===== src/rtl/vm_pkg.sv =====
// Shared types for the vending-machine owner withdrawal path.
//   withdraw_status_t : result code reported in the log record and on status
//   wd_state_t        : withdrawal controller states
//   WAIT_CNT_W        : width of the response wait counter
package vm_pkg;

    localparam int unsigned WAIT_CNT_W = 8;

    typedef enum logic [2:0] {
        WD_OK         = 3'd0,
        WD_PARTIAL    = 3'd1,
        WD_INSUFF     = 3'd2,
        WD_OVER_LIMIT = 3'd3,
        WD_ZERO       = 3'd4,
        WD_TIMEOUT    = 3'd5
    } withdraw_status_t;

    typedef enum logic [2:0] {
        S_IDLE     = 3'd0,
        S_READ_BAL = 3'd1,
        S_CHECK    = 3'd2,
        S_DEBIT    = 3'd3,
        S_LOG      = 3'd4,
        S_DONE     = 3'd5
    } wd_state_t;

endpackage


===== src/rtl/wait_timer.sv =====
// Response wait counter for the withdrawal controller.
//   clock, reset_n : clock, async active-low reset
//   clear          : restart the count at zero
//   en             : count one waiting cycle
//   expired        : count has reached LIMIT-1 (registered)
module wait_timer
    import vm_pkg::*;
#(
    parameter int unsigned LIMIT = 16
) (
    input  logic clock,
    input  logic reset_n,
    input  logic clear,
    input  logic en,
    output logic expired
);

    logic [WAIT_CNT_W-1:0] cnt;
    logic [WAIT_CNT_W-1:0] cnt_n;

    // Saturate at the expiry value so a stalled caller never wraps the count.
    always_comb begin
        cnt_n = cnt;
        if (clear) begin
            cnt_n = '0;
        end else if (en && !expired) begin
            cnt_n = cnt + WAIT_CNT_W'(1);
        end
    end

    always_ff @(posedge clock or negedge reset_n) begin
        if (!reset_n) begin
            cnt     <= '0;
            expired <= 1'b0;
        end else begin
            cnt     <= cnt_n;
            expired <= (cnt_n == WAIT_CNT_W'(LIMIT - 1));
        end
    end

endmodule


===== src/rtl/owner_withdraw_ctrl.sv =====
// Owner cash-withdrawal controller: reads the balance, checks the request
// against balance and per-transaction limit, debits the store, writes one
// log record and reports a status.
//   clock, reset_n                          : clock, async active-low reset
//   req_valid/req_ready/req_amount/req_partial : owner request handshake
//   bal_req/bal_valid/bal_value             : balance read
//   debit_valid/debit_ack/debit_amount      : debit command to the cash store
//   log_valid/log_ready/log_status/log_amount : log record
//   done/status/paid                        : completion pulse and held result
module owner_withdraw_ctrl
    import vm_pkg::*;
#(
    parameter int unsigned AMOUNT_W    = 8,
    parameter int unsigned MAX_TXN     = 200,
    parameter int unsigned TIMEOUT_CYC = 16
) (
    input  logic                clock,
    input  logic                reset_n,
    input  logic                req_valid,
    output logic                req_ready,
    input  logic [AMOUNT_W-1:0] req_amount,
    input  logic                req_partial,
    output logic                bal_req,
    input  logic                bal_valid,
    input  logic [AMOUNT_W-1:0] bal_value,
    output logic                debit_valid,
    output logic [AMOUNT_W-1:0] debit_amount,
    input  logic                debit_ack,
    output logic                log_valid,
    input  logic                log_ready,
    output logic [2:0]          log_status,
    output logic [AMOUNT_W-1:0] log_amount,
    output logic                done,
    output logic [2:0]          status,
    output logic [AMOUNT_W-1:0] paid
);

    localparam logic [AMOUNT_W-1:0] MAX_AMT = AMOUNT_W'(MAX_TXN);

    wd_state_t             state, state_n;
    withdraw_status_t      stat_q, stat_n;
    logic [AMOUNT_W-1:0]   amt_q, amt_n;
    logic [AMOUNT_W-1:0]   bal_q, bal_n;
    logic [AMOUNT_W-1:0]   pay_q, pay_n;
    logic                  part_q, part_n;
    logic                  tmr_clear, tmr_en, tmr_expired;

    wait_timer #(.LIMIT(TIMEOUT_CYC)) u_wait_timer (
        .clock   (clock),
        .reset_n (reset_n),
        .clear   (tmr_clear),
        .en      (tmr_en),
        .expired (tmr_expired)
    );

    // State register and transaction context.
    always_ff @(posedge clock or negedge reset_n) begin
        if (!reset_n) begin
            state  <= S_IDLE;
            stat_q <= WD_OK;
            amt_q  <= '0;
            bal_q  <= '0;
            pay_q  <= '0;
            part_q <= 1'b0;
        end else begin
            state  <= state_n;
            stat_q <= stat_n;
            amt_q  <= amt_n;
            bal_q  <= bal_n;
            pay_q  <= pay_n;
            part_q <= part_n;
        end
    end

    // Next state, result selection and wait-timer control.
    always_comb begin
        state_n   = state;
        stat_n    = stat_q;
        amt_n     = amt_q;
        bal_n     = bal_q;
        pay_n     = pay_q;
        part_n    = part_q;
        tmr_clear = 1'b0;
        tmr_en    = 1'b0;
        case (state)
            S_IDLE: begin
                if (req_valid) begin
                    amt_n  = req_amount;
                    part_n = req_partial;
                    pay_n  = '0;
                    if (req_amount == '0) begin
                        stat_n  = WD_ZERO;
                        state_n = S_LOG;
                    end else if (req_amount > MAX_AMT) begin
                        stat_n  = WD_OVER_LIMIT;
                        state_n = S_LOG;
                    end else begin
                        stat_n    = WD_OK;
                        state_n   = S_READ_BAL;
                        tmr_clear = 1'b1;
                    end
                end
            end
            S_READ_BAL: begin
                // A response in the expiry cycle still wins.
                if (bal_valid) begin
                    bal_n   = bal_value;
                    state_n = S_CHECK;
                end else if (tmr_expired) begin
                    stat_n  = WD_TIMEOUT;
                    pay_n   = '0;
                    state_n = S_LOG;
                end else begin
                    tmr_en = 1'b1;
                end
            end
            S_CHECK: begin
                if (amt_q <= bal_q) begin
                    pay_n     = amt_q;
                    stat_n    = WD_OK;
                    state_n   = S_DEBIT;
                    tmr_clear = 1'b1;
                end else if (part_q && (bal_q != '0)) begin
                    pay_n     = bal_q;
                    stat_n    = WD_PARTIAL;
                    state_n   = S_DEBIT;
                    tmr_clear = 1'b1;
                end else begin
                    pay_n   = '0;
                    stat_n  = WD_INSUFF;
                    state_n = S_LOG;
                end
            end
            S_DEBIT: begin
                // On timeout the record shows nothing paid; the store reconciles.
                if (debit_ack) begin
                    state_n = S_LOG;
                end else if (tmr_expired) begin
                    stat_n  = WD_TIMEOUT;
                    pay_n   = '0;
                    state_n = S_LOG;
                end else begin
                    tmr_en = 1'b1;
                end
            end
            S_LOG: begin
                if (log_ready) begin
                    state_n = S_DONE;
                end
            end
            S_DONE: begin
                state_n = S_IDLE;
            end
            default: begin
                state_n = S_IDLE;
            end
        endcase
    end

    // Registered outputs decoded from the next state; payloads load on entry only.
    always_ff @(posedge clock or negedge reset_n) begin
        if (!reset_n) begin
            req_ready    <= 1'b1;
            bal_req      <= 1'b0;
            debit_valid  <= 1'b0;
            debit_amount <= '0;
            log_valid    <= 1'b0;
            log_status   <= 3'd0;
            log_amount   <= '0;
            done         <= 1'b0;
            status       <= WD_OK;
            paid         <= '0;
        end else begin
            req_ready   <= (state_n == S_IDLE);
            bal_req     <= (state_n == S_READ_BAL);
            debit_valid <= (state_n == S_DEBIT);
            log_valid   <= (state_n == S_LOG);
            done        <= (state_n == S_DONE);
            if ((state_n == S_DEBIT) && (state != S_DEBIT)) begin
                debit_amount <= pay_n;
            end
            if ((state_n == S_LOG) && (state != S_LOG)) begin
                log_status <= stat_n;
                log_amount <= pay_n;
            end
            if ((state_n == S_DONE) && (state != S_DONE)) begin
                status <= stat_n;
                paid   <= pay_n;
            end
        end
    end

endmodule

===== config.mk =====
export PLATFORM = asap7
export DESIGN_NAME = owner_withdraw_ctrl
export DESIGN_NICKNAME = d
export VERILOG_FILES = /design/src/rtl/vm_pkg.sv /design/src/rtl/wait_timer.sv /design/src/rtl/owner_withdraw_ctrl.sv
export SDC_FILE = /design/constraint.sdc
export NUM_CORES = 1
export LEC_CHECK = 0
export BUFFER_PORTS_ARGS = -buffer_cell BUFx2_ASAP7_75t_R
export CAP_MARGIN = 40
export CORE_AREA = 1 1 14.5 8
export CORNER = BC
export CTS_CLUSTER_SIZE = 28
export DETAILED_ROUTE_END_ITERATION = 10
export DIE_AREA = 0 0 15.5 9
export MAX_ROUTING_LAYER = M5
export PLACE_DENSITY = 0.83
export SETUP_SLACK_MARGIN = 2.0
export SLEW_MARGIN = 20
export SYNTH_ARGS = -nofsm -noshare
export SYNTH_HDL_FRONTEND = slang
export SYNTH_SLANG_ARGS = --single-unit
export TNS_END_PERCENT = 5

===== constraint.sdc =====
# times in ps, capacitances in fF
create_clock -name clock -period 393 [get_ports clock]
set_input_delay 39.3 -clock clock [delete_from_list [all_inputs] [get_ports clock]]
set_output_delay 39.3 -clock clock [all_outputs]
set_load 1 [all_outputs]

==> results of run 1 <==
[area by class of cell]
class / instances / area, µm²
Sequential cell: 75 / 28.4
Multi-Input combinational cell: 215 / 22.7
Clock buffer: 13 / 1.47
Timing Repair Buffer: 58 / 4.24
Clock inverter: 3 / 0.248
Inverter: 63 / 2.77
Tap cell: 50 / 1.46
Fill cell: 485 / 26.2
Tie cell: 75 / 3.28
[registers in the layout, indices dropped and copies added, names as in the netlist]
register	cells
amt_q	8
part_q	1
log_status	3
status	3
state	3
done	1
req_ready	1
bal_req	1
bal_q	8
debit_amount	8
log_valid	1
debit_valid	1
pay_q	8
stat_q	3
paid	8
u_wait_timer.cnt	8
log_amount	8
u_wait_timer.expired	1
[Yosys cell counts, drive strengths merged]
cell type   n
NAND2      15
NOR2       25
AO21       47
XOR2        9
OAI22       1
DFFASRHQN  75
INV        63
OR3         8
NAND3       1
NOR3        1
AOI22       3
OA211       4
AND4        8
OR4         5
MAJ         1
AND3       11
AO22        1
AO222       6
AOI21       3
OAI21       7
XNOR2       2
AO221       8
OA21       27
AOI211      1
BUF        22
AND2       14
OR2         5
TIEHI       1
OR5         2
[logic make-up after synthesis]
family                     after synthesis  synth area share, %
adders and majority gates                1                0.234
buffers and inverters                   85                 8.93
xor gates and xnor gates                11                 3.24
other                                    1               0.0778
AOI/OAI and AO/OA                      108                 20.7
and+or+nand+nor                         95                 16.2
DFF                                     75                 50.6
[per-layer routing]
metal / up-vias / wire length, µm / global-route usage [%]
M1: 1409 / - / -
M6: 0 / 0 / -
M2: 2099 / 426 / 25.6
M4: 39 / 168 / 4.27
M3: 334 / 432 / 16.0
M7: - / 0 / -
M5: 0 / 29 / 2.66
[worst register-to-register path: cells and delay by family, from the launching register on]
kind | cells | stage delay (ps)
flops | 1 | 65
buf+inv | 1 | 38
simple gates | 3 | 117
compound gates | 3 | 85
[worst paths after layout]
check | end | cells past startpoint
setup / recovery | log_status[2]$_DFFE_PN0P_ | 7
hold / removal | bal_q[0]$_DFFE_PN0P_ | 2
setup reg to reg | log_status[2]$_DFFE_PN0P_ | 7
hold reg to reg | pay_q[1]$_DFF_PN0_ | 1
max in group asynchronous | paid[1]$_DFFE_PN0P_ | 2
min in group asynchronous | u_wait_timer.cnt[7]$_DFF_PN0_ | 1
[power by group through the flow]
stage | Combinational (mW) | Clock, mW | Sequential [mW]
after floorplan | 0.664 | 0 | 0.524
after global placement | 0.738 | 0 | 0.536
after detailed placement | 0.747 | 0 | 0.538
after CTS | 0.750 | 0.196 | 0.531
after global routing | 0.782 | 0.205 | 0.537
final | 0.750 | 0.195 | 0.531
==> metrics.md, run 1 <==
| Metric | Value |
|---|---|
| Setup crit end kind | flip-flop |
| Post-detail-place hpwl | 821 µm |
| Yosys cell types | between 40 and 50 |
| Std-Cell Rows | 25 |
| Antenna violation net count after detailed routing | 0 |
| Fraction of synthesized cell area taken by the top area cell type | between 50% and 60% |
| Total standard cell area after synthesis | ~56 µm² |
| Worst reg2reg setup slack | 74 ps |
| Fraction of power spent switching nets | 38.9% |
| Cell type group with the largest total delay on the critical path | simple AND/OR/NAND/NOR gates |
| Number of port buffers | 57 |
| Portion of total power attributed to combinational logic | about half |
| Synthesis-to-layout area growth | 15.0% |
| Setup bufs post-CTS | 0 |
| Cell chain of the critical path | AND4x1, INVx1, OA21x2, AND3x1, OAI21x1, NAND2x1, OA21x2 |
| Net count reported at finish | between 500 and 600 |
| Max Transition Viols Final | 0 |
| Share of final-layout standard cells stronger than drive strength 1 | around 29% |
| Total power after layout | 1.48 mW |
| Area of the core | ~91 µm² |
| Syn avg cell area | 0.149 µm² |
| Hold WS | 2.36 ps |
| Cell type with the largest total area after synthesis | DFFASRHQNx1 |
| Crit path DAT | between 300 and 400 ps |
| Slowest Stage Delay on Critical Path | 65 ps |
| Clock Pin Slew Worst Setup and Hold Paths | ~18 ps |
| Final hold violation count | 0 |
| Worst vdd rail ir drop | between 4000 and 5000 µV |
| Max-cap violations | 0 |
| Start point of the worst hold path | bal_value[0] |
| Timing startpoint of the critical path | state[2]$_DFF_PN0_ |
| Worst hold path class | primary input to flip-flop |
| Number of setup violations in the final report | 0 |
| Transition time of the tightest slew-check pin | 129 ps |
| Placement-stage worst setup slack | between 80 and 90 ps |
| DR DRC count | 0 |
| Most frequent cell on the critical path | OA21x2 |
| Routed length per placed instance | 1.91 µm |
| Post-synthesis instance total | 376 |
| Cell Area, Placed | between 60 and 70 µm² |
| Crit path setup slack, layout | 73.9 ps |
| CP Class | flip-flop to flip-flop |
| Boundary pin count | 58 |
| CTS tree | done |
| Antenna fix cells | 0 |
| Post-route standard cell area excluding fillers | between 60 and 70 µm² |
| Total routing resource utilization after global routing | between 10% and 20% |
| Switching power | 574 µW |
| Critical Path Slowest Stage Cell | DFFASRHQNx1 |
| TritonCTS buffer count | 9 |
| Total instance count after detailed placement | ~540 |
| Largest net degree at the start of global routing | 40 |
| Clock Sinks | 75 |
| Max_slew headroom | between 50% and 60% |
| Critical path fanouts, max | 16 |
| Worst-case clock skew | around 3.3 ps |
| Final period util | between 80% and 90% |
| Worst EP required | between 400 and 500 ps |
| Total via count in the routed design | ~3,900 |
| Critical path buffer and inverter count | 1 |
| Commonest cells after routing, fill and taps aside | DFFASRHQNx1, TIEHIx1, INVx1, BUFx2, AO21x1 |
| Seq/Total Area, Yosys | between 50 and 60% |
| Number of resized instances in the post-cts repair step | 0 |
| DR pass1 iterations | 4 |
| Routability cong. | between 0.6 and 0.7 |
| End-of-flow core utilization | between 70 and 80% |
| Cell Count, Final, Fillers Out | roughly 550 |
| PD cells | roughly 23,000 nW/µm² |
| Area contributors post-synth | DFFASRHQNx1, AO21x1, OA21x2 |
| RSZ-0062 raised after global routing | no |
| Clk pwr share | between 10% and 20% |
| First-pass GRT wire length | 1710 µm |
| Depth of the CTS H-tree | 3 |
| Via count of the first global-routing pass | around 3,500 |
| Internal Dissipation | roughly 900 µW |
| Routed via count divided by cell count | about 7.0 |
| Startpoint kind of the worst setup timing path | flip-flop |
| Clock latency of the later-clocked register in the worst-skew pair | ~48 ps |
| DIE WIDTH | around 16 µm |
| Die span in y | about 9 µm |
| Starting density of the core | between 60% and 70% |
| Result of the run | finished, final reports clean |
| Achievable clock frequency | approximately 3100 MHz |
| Power share of the sequential group | a little over a third |
| Clock Tree Buf Depth | 2 |
| Synth Warn # | 1 |
| DRC marker count from the first detailed-route iteration | 93 |
| Post-route setup TNS | 0 ps |
| Die area | between 100 and 150 µm² |
| Startpoint of the worst register-to-register path | state[2]$_DFF_PN0_ |
| Number of synthesized register bits | 75 |
| Final min period | ~320 ps |
| CTS Hold Buffers Added | 0 |
| Detailed Route WL | 1060 µm |
| Clock root cell | BUFx4 |
| Cell leakage power | roughly 28 nW |
| Global route overflow | 0 |
No activity file was read; power rests on OpenSTA's default activity.
==> run 2, diff against run 1 <==
CORE_AREA = 1 1 15.7 8.6   (was 1 1 14.5 8)
DIE_AREA = 0 0 16.7 9.6   (was 0 0 15.5 9)
PLACE_DENSITY = 0.75   (was 0.83)
clock period = 280 ps   (was 393 ps; I/O delays follow)
==> run 2 against run 1 <==
Compared with the run above:
- first-iteration DRC count is 12% higher
- worst hold slack better by 3.0 ps
- sequential cell count stayed put
- critical path type unchanged
- cell area increased by 3.9%
- highest routed layer unchanged
- wire length up 0.47%
- combinational power up 49%
- clock skew rose by 0.26 ps
==> metrics.md, run 2 (synthesis results as in run 1) <==
| Metric | Value |
|---|---|
| Result of the run | finished, final reports clean |
| Transition time of the tightest slew-check pin | 127 ps (-2.17 ps) |
| Max Transition Viols Final | 0 (unchanged) |
| Setup bufs post-CTS | 0 (unchanged) |
| Final hold violation count | 0 (unchanged) |
| Placement-stage worst setup slack | 8.33 ps (-73.7 ps) |
| Die area | 160 µm² (+15%) |
| Synthesis-to-layout area growth | 19.4% |
| Boundary pin count | 58 (unchanged) |
| Total routing resource utilization after global routing | 10.8% (-1.9 points) |
| Worst hold path class | primary input to flip-flop |
| DR DRC count | 0 (unchanged) |
| Die span in y | 9.60 µm (+6.7%) |
| Global route overflow | 0 (unchanged) |
| Routed via count divided by cell count | 6.74 (-4.1%) |
| Routability cong. | 0.640 (-5.8%) |
| Startpoint of the worst register-to-register path | bal_q[5]$_DFFE_PN0P_ |
| Via count of the first global-routing pass | 3,385 (-3.3%) |
| Starting density of the core | 52.7% (-9.2 points) |
| Final min period | 264 ps (-54.9 ps) |
| Largest net degree at the start of global routing | 41 (+2.5%) |
| Worst vdd rail ir drop | 8790 µV (+85%) |
| Crit path setup slack, layout | 15.8 ps (-58.1 ps) |
| PD cells | 31,500 nW/µm² (+38%) |
| Area of the core | 107 µm² (+18%) |
| Max-cap violations | 0 (unchanged) |
| Post-route setup TNS | 0 ps (unchanged) |
| DRC marker count from the first detailed-route iteration | 104 (+12%) |
| DR pass1 iterations | 3 (-1) |
| Number of port buffers | 57 (unchanged) |
| Worst EP required | 314 ps (-112 ps) |
| DIE WIDTH | 16.7 µm (+7.7%) |
| Commonest cells after routing, fill and taps aside | DFFASRHQNx1, TIEHIx1, BUFx2, INVx1, AO21x1 |
| Critical path fanouts, max | 13 (-3) |
| Worst-case clock skew | 3.57 ps (+0.257 ps) |
| Clock latency of the later-clocked register in the worst-skew pair | 47 ps (about the same) |
| TritonCTS buffer count | 9 (unchanged) |
| Timing startpoint of the critical path | bal_q[5]$_DFFE_PN0P_ |
| Worst R2R Path Depth | 7 (unchanged) |
| R2r endpoint | log_valid$_DFF_PN0_ |
| Share of final-layout standard cells stronger than drive strength 1 | 33.3% (+3.8 points) |
| Achievable clock frequency | 3780 MHz (+21%) |
| Filler cell count | 569 (+17%) |
| RSZ-0062 raised after global routing | no |
| Startpoint kind of the worst setup timing path | flip-flop |
| CP Class | flip-flop to flip-flop |
| Clock root cell | BUFx4 |
| Number of setup violations in the final report | 0 (unchanged) |
| Crit path DAT | 298 ps (-54 ps) |
| Clock Sinks | 75 (unchanged) |
| Final period util | 94.4% (+13 points) |
| Depth of the CTS H-tree | 3 (unchanged) |
| Worst reg2reg setup slack | 16 ps (-58 ps) |
| Max_slew headroom | 60.2% (+0.68 points) |
| Detailed Route WL | 1060 µm (+0.47%) |
| Endpoint of the most critical setup path | log_valid$_DFF_PN0_ |
| First-pass GRT wire length | 1680 µm (-1.8%) |
| CTS tree | done |
| Routed length per placed instance | 1.82 µm (-4.9%) |
| Clock Tree Buf Depth | 2 (unchanged) |
| Std-Cell Rows | 27 (+8.0%) |
| Cell leakage power | 30.6 nW (+7.8%) |
| Antenna violation net count after detailed routing | 0 (unchanged) |
| Setup crit end kind | flip-flop |
| Post-detail-place hpwl | 814 µm (-0.86%) |
| Antenna fix cells | 0 (unchanged) |
| Total via count in the routed design | 3,931 (+1.3%) |
| Net count reported at finish | 548 (+5.4%) |
| Clock Pin Slew Worst Setup and Hold Paths | 18 ps (about the same) |
run 2: layer usage:
metal  global-route usage (%)  up-vias  routed length, µm
M3                       14.6      265                467
M4                       2.70       42                118
M1                          -     1466                  -
M7                          -        -                  0
M6                          -        0                  0
M5                       2.26        0                 31
M2                       21.3     2158                444
run 2: worst min-delay path by stage:
stage,startpoint,endpoint,slack (ps),cells past startpoint
2_1_floorplan,reset_n,req_ready$_DFF_PN1_,2,0
6_report,bal_value[0],bal_q[0]$_DFFE_PN0P_,5,3
3_3_place_gp,pay_q[1]$_DFF_PN0_,pay_q[1]$_DFF_PN0_,39,1
4_1_cts,reset_n,log_valid$_DFF_PN0_,1,1
5_1_grt,bal_value[0],bal_q[0]$_DFFE_PN0P_,3,3
3_5_place_dp,pay_q[1]$_DFF_PN0_,pay_q[1]$_DFF_PN0_,39,1
run 2: layout make-up:
| type | count | area, µm² | share of cell area (%) |
|---|---|---|---|
| repair buffers | 86 | 6.58 | 9.80 |
| inverters | 63 | 2.77 | 4.13 |
| tie cells | 75 | 3.28 | 4.89 |
| multi-input cells | 215 | 22.8 | 33.9 |
| clock buffers | 12 | 1.46 | 2.17 |
| well taps | 54 | 1.57 | 2.35 |
| flip-flops and latches | 75 | 28.4 | 42.4 |
| clock inverters | 3 | 0.248 | 0.369 |
run 2: power by group:
group          internal [mW]  switching, mW
clock                  0.136          0.139
combinational          0.562          0.555
sequential             0.615          0.110
run 2: worst max-delay path: stages (launching register included):
cell	delay, ps
DFFASRHQNx1	58
XOR2x2	27
OR4x1	26
AO21x1	17
AO21x2	32
OAI21x1	42
BUFx3	27
AND3x1	19
run 2: per-stage QoR:
step | instances | util [%] | power [mW] | hold slack (ps) | area (µm²)
2_1_floorplan | 450 | - | 1.67 | 2.21 | 59.4
3_3_place_gp | 556 | 60.4 | 1.83 | 39.4 | 64.5
3_5_place_dp | 556 | 60.4 | 1.84 | 39.1 | 64.5
4_1_cts | 582 | 62.8 | 2.12 | 1.09 | 67.0
5_1_grt | 583 | 62.9 | 2.18 | 3.37 | 67.1
6_report | 583 | 62.9 | 2.12 | 5.40 | 67.1
run 2: repair_timing:
item / in CTS / in global routing
hold buffers: 11 / 1
gates resized for setup: 0 / 1
hold endpoints to repair: 11 / 2
setup endpoints to repair: 0 / 11
==> run 3, diff against run 2 <==
ABC_AREA = 1   (was default)
CORE_AREA = 1 1 16.8 9.2   (was 1 1 15.7 8.6)
DIE_AREA = 0 0 17.8 10.2   (was 0 0 16.7 9.6)
PLACE_DENSITY = 0.74   (was 0.75)
==> run 3 against run 2 <==
Compared with the run above:
- the flow now finishes with violations (hold timing)
- die area up 13%
- power up 21%
- register-to-register slack better by 3 ps
- worst setup slack better by 2.6 ps
- fmax up 1.0%
- first-iteration DRC count up 16%
- cell area up 15%
- synthesized area up 16%
- sequential power up 3.6%
- sequential share of layout area down 5.4 points
- cell count up 18%
- global-route usage up 1.3 points
- largest cell class is now multi-input combinational cells
==> metrics.md, run 3 <==
| Metric | Value |
|---|---|
| Clock root cell | BUFx4 |
| Net count reported at finish | 649 (+18%) |
| Final hold violation count | 2 (+2) |
| Routed via count divided by cell count | 6.61 (-1.9%) |
| Total via count in the routed design | 4,563 (+16%) |
| Total power after layout | 2.57 mW (+21%) |
| Starting density of the core | 50.8% (-1.8 points) |
| Routed length per placed instance | 1.94 µm (+6.9%) |
| Number of synthesized register bits | 75 (unchanged) |
| Most frequently used cell type in the post-synthesis netlist | INVx1 |
| Achievable clock frequency | 3820 MHz (+1.0%) |
| Final period util | 93.4% (-0.94 points) |
| First-pass GRT wire length | 2110 µm (+26%) |
| Worst reg2reg setup slack | 18 ps (+3 ps) |
| Yosys cell types | 31 (-24%) |
| DIE WIDTH | 17.8 µm (+6.6%) |
| Die span in y | 10.2 µm (+6.2%) |
| Global route overflow | 0 (unchanged) |
| DR DRC count | 0 (unchanged) |
| Post-synthesis instance total | 472 (+26%) |
| Cell type with the largest total area after synthesis | DFFASRHQNx1 |
| Worst hold path class | primary input to asynchronous set/reset pin |
| DRC marker count from the first detailed-route iteration | 121 (+16%) |
| Synthesis-to-layout area growth | 18.5% |
| Result of the run | complete, but fails checks |
| Total routing resource utilization after global routing | 12.1% (+1.3 points) |
| Critical path fanouts, max | 7 (-6) |
| CP Class | flip-flop to flip-flop |
| Highest metal layer with signal wires | M5 |
| Std-Cell Rows | 30 (+11%) |
| Startpoint kind of the worst setup timing path | flip-flop |
| Leading post-synthesis cells by instance count | INVx1, DFFASRHQNx1, NOR2x1 |
| Via count of the first global-routing pass | 4,160 (+23%) |
| Final min period | 262 ps (-2.64 ps) |
| Share of async-settable or async-resettable flops after synthesis | 100% (unchanged) |
| CTS tree | done |
| M4 WL | 169 µm (+43%) |
| Worst-case clock skew | 3.00 ps (-0.574 ps) |
| Fraction of synthesized cell area taken by the top area cell type | 43.8% (-6.8 points) |
| Routability cong. | 0.681 (+6.3%) |
| Total instance count after detailed placement | 666 (+20%) |
| Boundary pin count | 58 (unchanged) |
| Transition time of the tightest slew-check pin | 132 ps (+5.15 ps) |
| Leading cell type in the layout, fill and taps excluded | INVx1 |
| Depth of the CTS H-tree | 3 (unchanged) |
| Wire length the detailed router placed on M2 | 583 µm (+31%) |
| Area contributors post-synth | DFFASRHQNx1, NOR2x1, AOI21x1 |
| Synth Warn # | 1 (unchanged) |
| TritonCTS buffer count | 9 (unchanged) |
| Largest net degree at the start of global routing | 38 (-7.3%) |
| Antenna violation net count after detailed routing | 0 (unchanged) |
| Number of setup violations in the final report | 0 (unchanged) |
| Die area | 182 µm² (+13%) |
| Commonest cells after routing, fill and taps aside | INVx1, DFFASRHQNx1, TIEHIx1, NOR2x1, BUFx2 |
| Post-detail-place hpwl | 1090 µm (+33%) |
| Max Transition Viols Final | 0 (unchanged) |
| Syn avg cell area | 0.138 µm² (-8.0%) |
| PD cells | 33,400 nW/µm² (+5.9%) |
| Setup crit end kind | flip-flop |
| Main flop type after synthesis | DFFASRHQNx1 |
| Cell Count, Final, Fillers Out | 690 (+18%) |
| Seq/Total Area, Yosys | 43.8% (-6.8 points) |
| Number of port buffers | 57 (unchanged) |
| Worst EP required | 314 ps (about the same) |
| Detailed Route WL | 1340 µm (+26%) |
| Cell leakage power | 36.3 nW (+18%) |
| Placement-stage worst setup slack | 12.8 ps (+4.47 ps) |
| Startpoint of the worst register-to-register path | bal_q[3]$_DFFE_PN0P_ |
| Timing startpoint of the critical path | bal_q[3]$_DFFE_PN0P_ |
| Max_slew headroom | 58.6% (-1.6 points) |
| Clock Pin Slew Worst Setup and Hold Paths | 18 ps (about the same) |
| Hold WS | -2.43 ps (-7.83 ps) |
| Worst vdd rail ir drop | 9160 µV (+4.2%) |
| Antenna fix cells | 0 (unchanged) |
| M3 WL post-DR | 561 µm (+20%) |
| Max-cap violations | 0 (unchanged) |
| Clock Sinks | 75 (unchanged) |
| Failing checks | hold timing |
| Area of the core | 128 µm² (+20%) |
| DR pass1 iterations | 4 (+1) |
| Post-route standard cell area excluding fillers | 76.9 µm² (+15%) |
| Post-route setup TNS | 0 ps (unchanged) |
| Crit path DAT | 296 ps (-3 ps) |
| Share of final-layout standard cells stronger than drive strength 1 | 23.2% (-10 points) |
| Total standard cell area after synthesis | 64.9 µm² (+16%) |
| Crit path setup slack, layout | 18.4 ps (+2.64 ps) |
| Clock latency of the later-clocked register in the worst-skew pair | 47 ps (about the same) |
| Clock Tree Buf Depth | 2 (unchanged) |
| RSZ-0062 raised after global routing | no |
| Cell Area, Placed | 74.2 µm² (+15%) |
[run 3: logic make-up after synthesis]
| logic type | Yosys count | synth area share, % |
|---|---|---|
| compound gates | 104 | 17.9 |
| xor+xnor | 13 | 3.26 |
| buf+inv | 100 | 8.08 |
| flops | 75 | 43.8 |
| other cells | 1 | 0.0674 |
| simple gates | 179 | 26.9 |
[run 3: area by class of cell]
| type | instances | area (µm²) |
|---|---|---|
| fill | 677 | 50.8 |
| multi-input combinational | 296 | 31.2 |
| sequential | 75 | 28.4 |
| timing repair buffer | 84 | 6.47 |
| inverter | 85 | 3.81 |
| tie | 75 | 3.28 |
| clock buffer | 13 | 1.79 |
| tap | 60 | 1.75 |
| clock inverter | 2 | 0.175 |
[run 3: power breakdown]
group | switching (mW) | internal (mW)
registers | 0.148 | 0.602
clock network | 0.146 | 0.169
logic | 0.898 | 0.605
[run 3: routing by layer]
metal	up-vias	global-route usage [%]
M7	-	-
M6	0	-
M5	0	1.80
M4	37	3.36
M3	295	15.8
M2	2517	24.9
M1	1714	-
[run 3: what timing repair did]
item,in CTS,in global routing
setup buffers,0,2
hold endpoints to repair,0,7
endpoints found under the setup margin,0,1
hold buffers,0,7
resized for setup,0,0
[run 3: path summary, 6_finish.rpt]
check	cells after the start	end
hold reg to reg	1	debit_amount[4]$_DFFE_PN0P_
setup reg to reg	9	req_ready$_DFF_PN1_
max in group asynchronous	2	u_wait_timer.cnt[0]$_DFF_PN0_
min in group clock	3	bal_q[1]$_DFFE_PN0P_
setup / recovery	9	req_ready$_DFF_PN1_
hold / removal	1	done$_DFF_PN0_
[run 3: critical path: stages (launching register included)]
cell and delay, ps:
DFFASRHQNx1 62, INVx1 24, OR4x1 32, OAI21x1 21, INVx1 18, OAI21x1 19
BUFx3 23, NAND3x1 15, NOR2x1 14, AND2x2 17
[run 3: through the flow]
step                utilization [%]  hold WS (ps)
CTS                            59.6        0.0371
global placement               58.1          37.8
finish                         60.2         -2.43
floorplan                         -          2.21
global route                   60.2         0.159
detailed placement             58.1          38.6
